===== config.mk =====
export PLATFORM = asap7
export DESIGN_NAME = pipe_pong_merge
export DESIGN_NICKNAME = d
export VERILOG_FILES = /design/src/rtl/pipe_pong_merge.sv
export SDC_FILE = /design/constraint.sdc
export NUM_CORES = 1
export LEC_CHECK = 0
export ABC_CLOCK_PERIOD_IN_PS = 190
export BUFFER_PORTS_ARGS = -buffer_cell BUFx2_ASAP7_75t_R
export CAP_MARGIN = 5
export CORE_ASPECT_RATIO = 0.5
export CORE_MARGIN = 1.5
export CORE_UTILIZATION = 35
export CORNER = BC
export DETAILED_ROUTE_END_ITERATION = 6
export SLEW_MARGIN = 0
export SYNTH_ARGS = -nofsm -noshare
export SYNTH_HDL_FRONTEND = slang
export SYNTH_SLANG_ARGS = --single-unit
export TNS_END_PERCENT = 10

===== constraint.sdc =====
# times in ps, capacitances in fF
create_clock -name CLK -period 190 [get_ports CLK]
set_input_delay 19 -clock CLK [delete_from_list [all_inputs] [get_ports CLK]]
set_output_delay 19 -clock CLK [all_outputs]
set_load 3 [all_outputs]

===== src/rtl/pipe_pong_merge.sv =====
// Two-lane ping-pong merger: recombines alternately split elements into one ordered stream.
// Optional PIPE_PONG_MERGE_COUNT_EN adds a 32-bit dequeue counter port (merge_count).
module pipe_pong_merge #(
  parameter int width = 96,
  parameter int DEPTH = 2
) (
  input  logic             CLK,
  input  logic             RST,
  input  logic             in0_enq__ENA,
  input  logic [width-1:0] in0_enq_v,
  output logic             in0_enq__RDY,
  input  logic             in1_enq__ENA,
  input  logic [width-1:0] in1_enq_v,
  output logic             in1_enq__RDY,
  input  logic             out_deq__ENA,
  output logic             out_deq__RDY,
  output logic [width-1:0] out_first,
  output logic             out_first__RDY
`ifdef PIPE_PONG_MERGE_COUNT_EN
  ,
  output logic [31:0]      merge_count
`endif
);

  localparam int AW = (DEPTH > 1) ? $clog2(DEPTH) : 1;
  localparam int CW = AW + 1;

  logic [width-1:0] mem [2][DEPTH];
  logic [AW-1:0]    rd_ptr [2];
  logic [AW-1:0]    wr_ptr [2];
  logic [CW-1:0]    count  [2];
  logic             turn;

  logic [1:0]       enq_ena;
  logic [1:0]       enq_rdy;
  logic [1:0]       enq_fire;
  logic [1:0]       deq_lane;
  logic             sel_ready;
  logic             deq_fire;
  logic [width-1:0] enq_data [2];

  assign enq_ena     = {in1_enq__ENA, in0_enq__ENA};
  assign enq_data[0] = in0_enq_v;
  assign enq_data[1] = in1_enq_v;

  // Handshake decode; readiness is a function of registered counts only.
  always_comb begin
    enq_rdy[0] = (count[0] != CW'(DEPTH));
    enq_rdy[1] = (count[1] != CW'(DEPTH));
    enq_fire   = enq_ena & enq_rdy;
    sel_ready  = (count[turn] != CW'(0));
    deq_fire   = out_deq__ENA && sel_ready;
    if (!deq_fire) begin
      deq_lane = 2'b00;
    end else if (turn) begin
      deq_lane = 2'b10;
    end else begin
      deq_lane = 2'b01;
    end
  end

  assign in0_enq__RDY   = enq_rdy[0];
  assign in1_enq__RDY   = enq_rdy[1];
  assign out_deq__RDY   = sel_ready;
  assign out_first__RDY = sel_ready;
  assign out_first      = sel_ready ? mem[turn][rd_ptr[turn]] : '0;

  // Lane storage; contents are don't-care after reset so no reset is applied.
  always_ff @(posedge CLK) begin
    for (int k = 0; k < 2; k++) begin
      if (enq_fire[k]) begin
        mem[k][wr_ptr[k]] <= enq_data[k];
      end
    end
  end

  // Pointer, occupancy and turn state; pointers wrap naturally since DEPTH is a power of 2.
  always_ff @(posedge CLK or posedge RST) begin
    if (RST) begin
      for (int k = 0; k < 2; k++) begin
        rd_ptr[k] <= '0;
        wr_ptr[k] <= '0;
        count[k]  <= '0;
      end
      turn <= 1'b0;
    end else begin
      for (int k = 0; k < 2; k++) begin
        if (enq_fire[k]) begin
          wr_ptr[k] <= wr_ptr[k] + AW'(1);
        end
        if (deq_lane[k]) begin
          rd_ptr[k] <= rd_ptr[k] + AW'(1);
        end
        count[k] <= count[k] + CW'(enq_fire[k]) - CW'(deq_lane[k]);
      end
      if (deq_fire) begin
        turn <= ~turn;
      end
    end
  end

`ifdef PIPE_PONG_MERGE_COUNT_EN
  // Dequeue counter, wraps at 2^32.
  always_ff @(posedge CLK or posedge RST) begin
    if (RST) begin
      merge_count <= 32'd0;
    end else if (deq_fire) begin
      merge_count <= merge_count + 32'd1;
    end
  end
`endif

endmodule


; ---- Yosys cells after proc, flatten, opt, wreduce, memory -nomap -nowiden
; Memory sizes are Yosys's and may differ from the RTL's.
; Cells that the tools add are included.
[totals]
inputBits = 197
mem_bits_ro = 0
out_inout_bits = 100
latch_bits = 0
word_cells = 54
register_bits = 9
mem_count = 1
ram_bits = 384
[memory_table]
columns = name, depth, width, rd, rd_clocked_by_memory_dff, wr, line_no
row1 = mem, 2, 192, 1, 0, 2, 28  ; logic [width-1:0] mem [2][DEPTH];
[classes]
reduce_logical = 4
n_mul = 0
n_lt_le_gt_ge = 6
add_sub_neg = 8
shift = 0
div = 0
muxes = 20
eq_ne = 2
n_bitwise = 6
[ops]
columns = cell, count
row1 = $mux 96, 6
row2 = $mux 192, 2
row3 = $demux 96 s1, 2
row4 = $mux 2, 5
row5 = $ge 2x2->1 const B, 4
row6 = $not 1->2, 4
row7 = $mux 1, 5
row8 = $add 1x1->1 const B, 4
row9 = $add 2x1->2, 2
row10 = $lt 2x1->1 const B, 2
row11 = $ne 2x2->1 const B, 2
row12 = $sub 2x1->2, 2
row13 = $logic_and 1x1->1, 3
row14 = $and 2x2->2, 1
row15 = $reduce_bool 2->1, 1
row16 = $not 1->1, 1

; ---- Longest topological paths before layout
; Gate-level depths: netlist of the first run.
[depth]
ltp_word = 9
mapped_depth = 7

; ---- Worst setup path after synthesis of the first run
; No wires, ideal clock.
[synth_path]
kind = flip-flop to output port
start = register count[0] (netlist bit)
end = output out_first[69]
path_stages_with_launch = 7
setup_slack_ps = -0.7
n_path_buf = 2
t_arrival_ps = 171.7
path_cell_list = DFFASRHQNx1 > NAND2x1 > NOR2x1 > AOI21x1 > BUFx3 > BUFx4f > OA21x2
[synth_via]
elab_chain_len = 5
[synth_lines]
columns = element, line_no
row1 = from (decl), 31  ; logic [CW-1:0] count [2];
row2 = "from (signal, indexed assignment)", 94  ; count[k] <= count[k] + CW'(enq_fire[k]) - CW'(deq_lane[k]);
row3 = $mux 2 (not written as such) (3 in a row), 51  ; sel_ready = (count[turn] != CW'(0));
row4 = $reduce_bool 2->1, 51
row5 = net out_deq__RDY, 16  ; output logic out_deq__RDY,
row6 = $mux 96, 66  ; assign out_first = sel_ready ? mem[turn][rd_ptr[turn]] : '0;
row7 = to (decl), 17  ; output logic [width-1:0] out_first,
; The timed path passes the listed nets, and every way through them passes these cells. The select of a mux whose other input is x is not followed.

; ---- Worst setup path in the final report of the first run
[layout_path]
start = register turn
end = output out_first[21]
[layout_via]
elab_chain_len = 9
word_cells_on_any_way = 14
cone_classes = mux: 10 / bitwise: 2 / reduce/logical: 1 / memory: 1
[layout_lines]
columns = element, line_no
row1 = from (decl), 32  ; logic turn;
row2 = from (signal assigned), 97  ; turn <= ~turn;
row3 = $not 1->2 (not written as such), "51, 66"
row4 = $mux 1 (not written as such) (3 in a row), 66
row5 = $not 1->2 (not written as such), 66
row6 = $mux 96 (not written as such) (3 in a row), 66
row7 = $mux 96 (*), 66
; Every way passes the cells marked *; elsewhere a longest branch is shown, timed or not. The select of a mux whose other input is x is not followed.

==> impl_metrics.ini, run 1 <==
[sta]
fmax_ghz = 3.80
fin_skew_ps = 8.57
max_slew_margin_pct = 77.3
drv_slew = 0
finalHoldViolCount = 0
setup_ws_ps = -73.5
rsz0062_at_grt = yes
setup_viol = 122
period_share_pct = 139
period_minus_slack_ps = 263
worst_pin_slew_ps = 72.7

[synth]
synth_area_leaders = DFFHQNx1 43%, NOR2x1 13%, AO21x1 12%
yosysTopAreaCell = DFFHQNx1
synth_top_cell_area_share_pct = 42.8
synth_seq_cells = 393
yosysWarnings = 1
synth_cell_types = 25
postSynthAreaPerCell_um2 = 0.128
synthCells = 2048
seq_area_frac_synth_pct = 44.1
mappedNetlistArea_um2 = 261

[floorplan]
die_area_um2 = 930
fp.dieH_um = 22.3
coreArea_um2 = 740
num_rows = 71
ioPinCount = 297
dieWidth_um = 41.7
initial_utilization_pct = 35.3

[worst_setup_path]
crit_path_top_delay_cell = DFFASRHQNx1
worst-setup-path-type = flop to output port
critPathBufInv = 5
end_kind = output port
critPathTopFamily = buffers and inverters
cpMostUsedCell = BUFx6f
critPathMaxFanout = 21
required_ps = 171
cp.arrival_ps = 244
worstPathCellList = BUFx6f, BUFx6f, AOI21x1, BUFx3, BUFx12f, OA21x2, BUFx2
critPathLaunchType = flop
worst_path_largest_cell_delay_ps = 46

[layout]
syn_to_final_growth_pct = 39.1
fillCellCount = 3474
post-route-cell-area_um2 = 364
nNetsFinal = 3360
instances_no_fill = 3353
multi_input_area_um2 = 121
sequential_cell_area_um2 = 115
drive_gt1_share_pct = 51.4
fin_util_pct = 49.1
insertedDiodeCount = 0

[run_status]
violations = negative setup slack
status = finished, violations left

[routing]
drtIter0Drc = 498
viasPerCell = 6.42
m2_length_mm = 2.48
wl_per_cell_um = 2.00
wl_m4_um = 359
ant_nets = 0
remaining_drc_errors = 0
dr.pass1.iters = 4
num_vias = 21500
wl_m3_mm = 3.46
routed_wl_mm = 6.72

[placement]
dp_slack_ps = -5.88
place_area_um2 = 287
hpwlAfterDp_mm = 4.40
io_buffers = 296
place_congestion = 0.556
dpl.cell_count = 2486

[run]
drv_cap = 0

[clock_tree]
clk_pin_slew_ps = 15
root_buffer = BUFx8
htreeDepth = 1
tritoncts = done
cts_sinks = 393
cts_buffer_depth = 3
cts_made_buffers = 20
clk_latency_ps = 72

[power]
p_per_area_mw_per_mm2 = 60100
ir_worst_vdd_mv = 14.6
p_leak_nw = 222

[global_routing]
grt_pass1_wl_mm = 9.67
grt_max_degree = 46
gr-total-overflow = 0
grtUsageTotal_pct = 7.91
grt_pass1_vias = 19200

[hold_path]
hp-class = input port to flop
==> per-stage QoR <==
step	hold slack [ps]	total power, W	setup TNS [ps]
6_report	3.24	0.0218	-6736
5_1_grt	0.949	0.0226	-7857
4_1_cts	-40.8	0.0210	-6855
3_5_place_dp	34.9	0.0180	-88.4
3_3_place_gp	34.9	0.0179	-70.1
2_1_floorplan	16.1	0.0160	0
==> cells by family (layout without fill, tap and decap cells) <==
group	Yosys count	count (layout)	synth area share, %
AO/OA/AOI/OAI	690	690	26.1
AND/OR/NAND/NOR	594	594	19.9
flip-flops	393	393	44.1
buffers and inverters	366	1485	9.64
XOR/XNOR	4	4	0.245
other	1	9	0.0167
==> cells in the mapped netlist <==
cell and number:
AND2x2 3, OR3x1 1, BUFx6f 14, TIEHIx1 1
DFFASRHQNx1 9, AOI21x1 2, INVx1 200, XNOR2x2 3
BUFx12f 11, OA21x2 99, AO32x1 1, XOR2x2 1
AO221x1 1, AO21x2 36, OA211x2 197, BUFx3 54
OR2x2 1, NAND2x1 199, AO21x1 354, BUFx4f 11
BUFx2 74, INVx2 2, AND3x1 3, NOR2x1 387
DFFHQNx1 384
==> sequential cells by signal, indices dropped and copies added (netlist names) <==
name,count
mem,384
count,4
rd_ptr,2
wr_ptr,2
turn,1
==> worst paths after layout <==
path	from	slack [ps]	to	depth (start not counted)
worst max register to register	count[2]$_DFF_PP0_	-7	mem[0][135]$_DFFE_PP_	8
worst max-delay path	turn$_DFFE_PP0P_	-73	out_first[21]	7
worst min register to register	mem[0][71]$_DFFE_PP_	47	mem[0][71]$_DFFE_PP_	2
max in group asynchronous	RST	159	count[0]$_DFF_PP0_	7
worst min-delay path	in0_enq_v[88]	3	mem[0][88]$_DFFE_PP_	5
min in group asynchronous	RST	11	count[2]$_DFF_PP0_	7
==> tightest hold or removal path: stages <==
cell,delay (ps)
BUFx2,11
BUFx2,13
BUFx2,12
BUFx2,13
AO21x1,15
==> what timing repair did <==
item / in CTS / in global routing
setup buffers: 3 / 5
setup endpoints to repair: 100 / 221
gates cloned: 3 / 5
pin swaps: 28 / 59
hold buffers: 508 / 309
resized for setup: 79 / 120
hold endpoints to repair: 402 / 197
==> layer usage <==
| layer | part of all wire (%) | track usage [%] | vias up |
|---|---|---|---|
| M7 | 0 | 0 | - |
| M6 | 0 | 0 | 0 |
| M4 | 5.3 | 1.42 | 348 |
| M2 | 37 | 16.5 | 11400 |
| M1 | - | - | 8903 |
| M3 | 52 | 17.3 | 893 |
| M5 | 6.1 | 3.11 | 0 |
==> power by group <==
group	switching (W)	leakage (nW)	internal (W)	total, W
Combinational	0.00543	153	0.00692	0.0123
Sequential	0.00124	60.8	0.00608	0.00732
Clock	0.00113	7.41	0.00105	0.00218
==> placed cells by master (no fill, tap or decap), types with 2 or more instances in the layout <==
cell,n
INVx1,197
OA21x2,99
DFFHQNx1,384
BUFx2,1046
DFFASRHQNx1,9
AOI21x1,2
NOR2x1,386
BUFx8,3
XNOR2x2,3
AND3x1,3
INVx3,5
BUFx4f,11
NAND2x2,3
BUFx12f,15
NAND2x1,196
BUFx4,2
INVx4,2
OA211x2,197
BUFx16f,18
TIEHIx1,9
AND2x2,3
BUFx6f,132
AO21x2,36
INVx2,2
AO21x1,354
BUFx3,47
==> layout make-up <==
cell class / count / share of cell area, %
tie cells: 9 / 0.108
clock buffers: 27 / 1.93
inverters: 202 / 2.47
flip-flops and latches: 393 / 31.7
multi-input cells: 1288 / 33.3
repair buffers: 1249 / 28.9
clock inverters: 7 / 0.180
well taps: 178 / 1.43
Note: power is estimated with default switching activity, not from simulation.
==> inputs of run 2 (changes only) <==
--- a/config.mk
+++ b/config.mk
@@ -8,11 +8,14 @@
 export ABC_CLOCK_PERIOD_IN_PS = 190
 export BUFFER_PORTS_ARGS = -buffer_cell BUFx2_ASAP7_75t_R
 export CAP_MARGIN = 5
+export CELL_PAD_IN_SITES_DETAIL_PLACEMENT = 0
+export CELL_PAD_IN_SITES_GLOBAL_PLACEMENT = 1
 export CORE_ASPECT_RATIO = 0.5
 export CORE_MARGIN = 1.5
 export CORE_UTILIZATION = 35
 export CORNER = BC
 export DETAILED_ROUTE_END_ITERATION = 6
+export PLACE_DENSITY_LB_ADDON = 0.1
 export SLEW_MARGIN = 0
 export SYNTH_ARGS = -nofsm -noshare
 export SYNTH_HDL_FRONTEND = slang
==> impl_metrics.ini, run 2 (synthesis gave the netlist of run 1 again) <==
[run_status]
status = finished, violations left
violations = negative setup slack

[routing]
wl_m3_mm = 3.38
m2_length_mm = 2.81
routed_wl_mm = 6.78
wl_m4_um = 285
remaining_drc_errors = 0
wl_per_cell_um = 2.02
ant_nets = 0
num_vias = 21000
dr.pass1.iters = 4
drtIter0Drc = 367
viasPerCell = 6.24

[sta]
worst_pin_slew_ps = 166
rsz0062_at_grt = yes
setup_ws_ps = -73.3
drv_slew = 0
period_share_pct = 139
max_slew_margin_pct = 48.0
setup_viol = 132
fmax_ghz = 3.80
finalHoldViolCount = 0
period_minus_slack_ps = 263
fin_skew_ps = 5.43

[floorplan]
ioPinCount = 297
die_area_um2 = 930
fp.dieH_um = 22.3
coreArea_um2 = 740
initial_utilization_pct = 35.3
num_rows = 71
dieWidth_um = 41.7

[worst_setup_path]
critPathBufInv = 3
critPathMaxFanout = 29
worst-setup-path-type = flop to output port
critPathTopFamily = buffers and inverters
required_ps = 171
cp.arrival_ps = 244
worst_path_largest_cell_delay_ps = 49
end_kind = output port
worstPathCellList = BUFx6f, BUFx12f, NAND2x1, OA211x2, OA21x2, BUFx2
critPathLaunchType = flop
crit_path_top_delay_cell = DFFASRHQNx1

[layout]
drive_gt1_share_pct = 51.5
mostFrequentLayoutCell = BUFx2
insertedDiodeCount = 0
nNetsFinal = 3361
largest_reg_flops = 384
sequential_cell_area_um2 = 115
final_cell_mix = 1042 x BUFx2, 385 x NOR2x1, 384 x DFFHQNx1, 354 x AO21x1
post-route-cell-area_um2 = 367
instances_no_fill = 3356
syn_to_final_growth_pct = 40.3
fin_util_pct = 49.6
fillCellCount = 4098
multi_input_area_um2 = 121

[run]
drv_cap = 0

[placement]
hpwlAfterDp_mm = 4.71
place_congestion = 0.558
dp_slack_ps = -3.52
place_area_um2 = 290
dpl.cell_count = 2498
io_buffers = 296

[global_routing]
grt_pass1_wl_mm = 10.0
grt_max_degree = 61
grt_pass1_vias = 18900
gr-total-overflow = 0
grtUsageTotal_pct = 8.30

[clock_tree]
cts_sinks = 393
cts_made_buffers = 20
clk_pin_slew_ps = 15
clk_latency_ps = 69
htreeDepth = 1
tritoncts = done
root_buffer = BUFx8
cts_buffer_depth = 3

[hold_path]
hp-class = input port to flop

[power]
ir_worst_vdd_mv = 14.1
p_per_area_mw_per_mm2 = 60200
power_w = 0.0221
p_leak_nw = 225
==> run 2: cell types whose count changed in the layout (fill, tap and decap cells not counted), moves of 2 or more <==
cell,previous run,this run
BUFx10,0,2
BUFx12,1,3
BUFx12f,15,25
BUFx2,1046,1042
BUFx24,1,3
BUFx4f,11,9
BUFx6f,132,130
INVx4,2,0
==> run 2: metrics by stage <==
step           TNS, ps  hold slack, ps
2_1_floorplan        0            16.1
3_3_place_gp     -54.2            34.3
3_5_place_dp     -87.8            32.6
4_1_cts          -6858           -42.2
5_1_grt          -8838            1.08
6_report         -7193            5.83
==> run 2: cell type report <==
type / instances / share of cell area, %
Multi-Input combinational cell: 1288 / 33.0
Sequential cell: 393 / 31.5
Timing Repair Buffer: 1250 / 29.2
Inverter: 202 / 2.46
Clock buffer: 35 / 2.29
Tap cell: 178 / 1.41
Tie cell: 9 / 0.107
Clock inverter: 1 / 0.0199
==> run 2: metal layers <==
| layer | share of wire, % | vias to the layer above | global-route usage (%) |
|---|---|---|---|
| M1 | - | 8907 | - |
| M2 | 41 | 11100 | 18.6 |
| M3 | 50 | 684 | 17.5 |
| M4 | 4.2 | 281 | 1.52 |
| M5 | 4.6 | 2 | 2.66 |
| M6 | 0 | 0 | 0 |
| M7 | 0 | - | 0 |
==> run 2: final timing paths <==
| kind | startpoint | endpoint | slack, ps | depth (start not counted) |
|---|---|---|---|---|
| min in group asynchronous | RST | wr_ptr[1]$_DFFE_PP0P_ | 15 | 7 |
| max in group asynchronous | RST | wr_ptr[0]$_DFFE_PP0P_ | 159 | 7 |
| worst min-delay path | out_deq__ENA | count[3]$_DFF_PP0_ | 6 | 5 |
| worst max register to register | count[2]$_DFF_PP0_ | mem[0][83]$_DFFE_PP_ | -29 | 6 |
| worst min register to register | mem[0][71]$_DFFE_PP_ | mem[0][71]$_DFFE_PP_ | 46 | 2 |
| worst max-delay path | rd_ptr[1]$_DFFE_PP0P_ | out_first[15] | -73 | 6 |
==> run 2: power breakdown <==
group / leakage, nW / total (W) / switching, W / internal [W]
Clock: 8.17 / 0.00232 / 0.00110 / 0.00121
Combinational: 156 / 0.0125 / 0.00542 / 0.00704
Sequential: 60.8 / 0.00732 / 0.00124 / 0.00608
Total: 225 / 0.0221 / 0.00776 / 0.0143
==> run 2: repair_timing <==
item / 4_1_cts / 5_1_grt
cloned: 3 / 2
gates resized for setup: 135 / 60
hold endpoints to repair: 401 / 189
hold buffers: 510 / 295
pin swaps: 41 / 29
endpoints found under the setup margin: 100 / 271
setup buffers: 5 / 7
==> run 2: worst min-delay path, stage by stage <==
cell     delay [ps]
BUFx2            11
BUFx2            14
NAND2x1          13
OA21x2           16
AO21x1           13
==> inputs of run 3 (changes only) <==
--- a/config.mk
+++ b/config.mk
@@ -16,6 +16,8 @@
 export CORNER = BC
 export DETAILED_ROUTE_END_ITERATION = 6
 export PLACE_DENSITY_LB_ADDON = 0.1
+export SETUP_SLACK_MARGIN = 15.0
+export SKIP_LAST_GASP = 1
 export SLEW_MARGIN = 0
 export SYNTH_ARGS = -nofsm -noshare
 export SYNTH_HDL_FRONTEND = slang
==> impl_metrics.ini, run 3 (synthesis gave the netlist of run 1 again) <==
[run_status]
status = finished, violations left
violations = negative setup slack

[routing]
num_vias = 21000
remaining_drc_errors = 0
wl_per_cell_um = 2.02
viasPerCell = 6.29
routed_wl_mm = 6.74
drtIter0Drc = 325
ant_nets = 0
dr.pass1.iters = 5

[layout]
mostFrequentLayoutCell = BUFx2
drive_gt1_share_pct = 51.0
syn_to_final_growth_pct = 37.5
nNetsFinal = 3347
post-route-cell-area_um2 = 360
largest_reg_flops = 384
insertedDiodeCount = 0
final_cell_mix = 1065 x BUFx2, 387 x NOR2x1, 384 x DFFHQNx1, 354 x AO21x1

[sta]
period_share_pct = 140
period_minus_slack_ps = 266
setup_viol = 123
rsz0062_at_grt = yes
fmax_ghz = 3.76
fin_skew_ps = 7.97
max_slew_margin_pct = 70.7
setup_ws_ps = -76.1
finalHoldViolCount = 0
worst_pin_slew_ps = 93.6
drv_slew = 0

[placement]
hpwlAfterDp_mm = 4.61
io_buffers = 296
place_area_um2 = 289
place_congestion = 0.546
dp_slack_ps = -6.36

[floorplan]
die_area_um2 = 930
dieWidth_um = 41.7
ioPinCount = 297
initial_utilization_pct = 35.3
coreArea_um2 = 740
num_rows = 71
fp.dieH_um = 22.3

[worst_setup_path]
crit_path_top_delay_cell = DFFASRHQNx1
critPathMaxFanout = 19
critPathBufInv = 4
r2r_start = count[0]$_DFF_PP0_
reg2reg_depth = 6
required_ps = 171
end_kind = output port
crit_start = turn$_DFFE_PP0P_
critPathTopFamily = buffers and inverters
critPathLaunchType = flop
worst-setup-path-type = flop to output port
path_depth = 6
worstPathCellList = BUFx6f, BUFx3, BUFx6f, OA211x2, OA21x2, BUFx2
cp.arrival_ps = 247
worst_path_largest_cell_delay_ps = 47
cpMostUsedCell = BUFx6f

[clock_tree]
clk_pin_slew_ps = 25
cts_made_buffers = 20
cts_sinks = 393
cts_buffer_depth = 3
root_buffer = BUFx8
clk_latency_ps = 72
htreeDepth = 1
tritoncts = done

[hold_path]
hold_depth = 6
min_from = in0_enq_v[38]
hp-class = input port to flop

[run]
drv_cap = 0

[global_routing]
grt_pass1_vias = 19100
grt_max_degree = 43
grt_pass1_wl_mm = 9.96
grtUsageTotal_pct = 8.24
gr-total-overflow = 0

[power]
p_per_area_mw_per_mm2 = 59300
p_leak_nw = 217
ir_worst_vdd_mv = 14.5
==> run 3: cell type report <==
class	instances	area, um2
timing repair buffer	1235	99.4
sequential	393	115
clock inverter	1	0.0729
tie	9	0.394
fill	4052	381
tap	178	5.19
multi-input combinational	1288	121
clock buffer	32	9.32
timing repair inverter	1	0.0875
inverter	202	8.94
==> run 3: path summary, 6_finish.rpt <==
path                                    endpoint  slack (ps)
min in group asynchronous     count[1]$_DFF_PP0_          12
max                                out_first[70]         -76
min                         mem[0][38]$_DFFE_PP_           4
max reg2reg                mem[1][119]$_DFFE_PP_         -11
max in group asynchronous  rd_ptr[0]$_DFFE_PP0P_         159
min reg2reg                 mem[0][71]$_DFFE_PP_          49
==> run 3: repair_timing <==
item,CTS,global route
gates resized for setup,26,40
pin swaps,18,9
cloned,4,5
hold buffers,510,278
setup buffers,5,0
endpoints found under the hold margin,401,161
endpoints found under the setup margin,403,468
==> run 3: per-layer routing <==
layer	GRT usage (%)	up-vias	part of all wire (%)	routed length, um
M1	-	8876	-	-
M2	18.8	11100	42	2830
M3	16.8	732	49	3280
M4	1.56	277	4.5	306
M5	2.96	0	4.8	322
M6	0	0	0	0
M7	0	-	0	0
==> run 3: stage by stage <==
stage | util [%] | hold slack, ps | total power [W] | instances | setup TNS [ps]
floorplan | - | 16.1 | 0.0160 | 2056 | 0
global placement | 39.1 | 33.7 | 0.0182 | 2504 | -64.9
detailed placement | 39.1 | 33.9 | 0.0182 | 2504 | -92.6
CTS | 45.6 | -42.4 | 0.0211 | 3056 | -7226
global route | 48.6 | 0.171 | 0.0221 | 3339 | -8764
finish | 48.6 | 4.48 | 0.0213 | 3339 | -7204
==> run 3: worst reg2reg max path: stages, from the launching register on <==
cell         delay, ps
DFFASRHQNx1         46
BUFx3               20
INVx2                9
OA211x2             31
BUFx24              24
NOR2x1              45
AO21x2              15
==> run 3: power breakdown <==
part	total, W	switching (W)	internal (W)
logic	0.0115	0.00524	0.00625
clock network	0.00253	0.00112	0.00141
registers	0.00731	0.00123	0.00608
total	0.0213	0.00759	0.0137
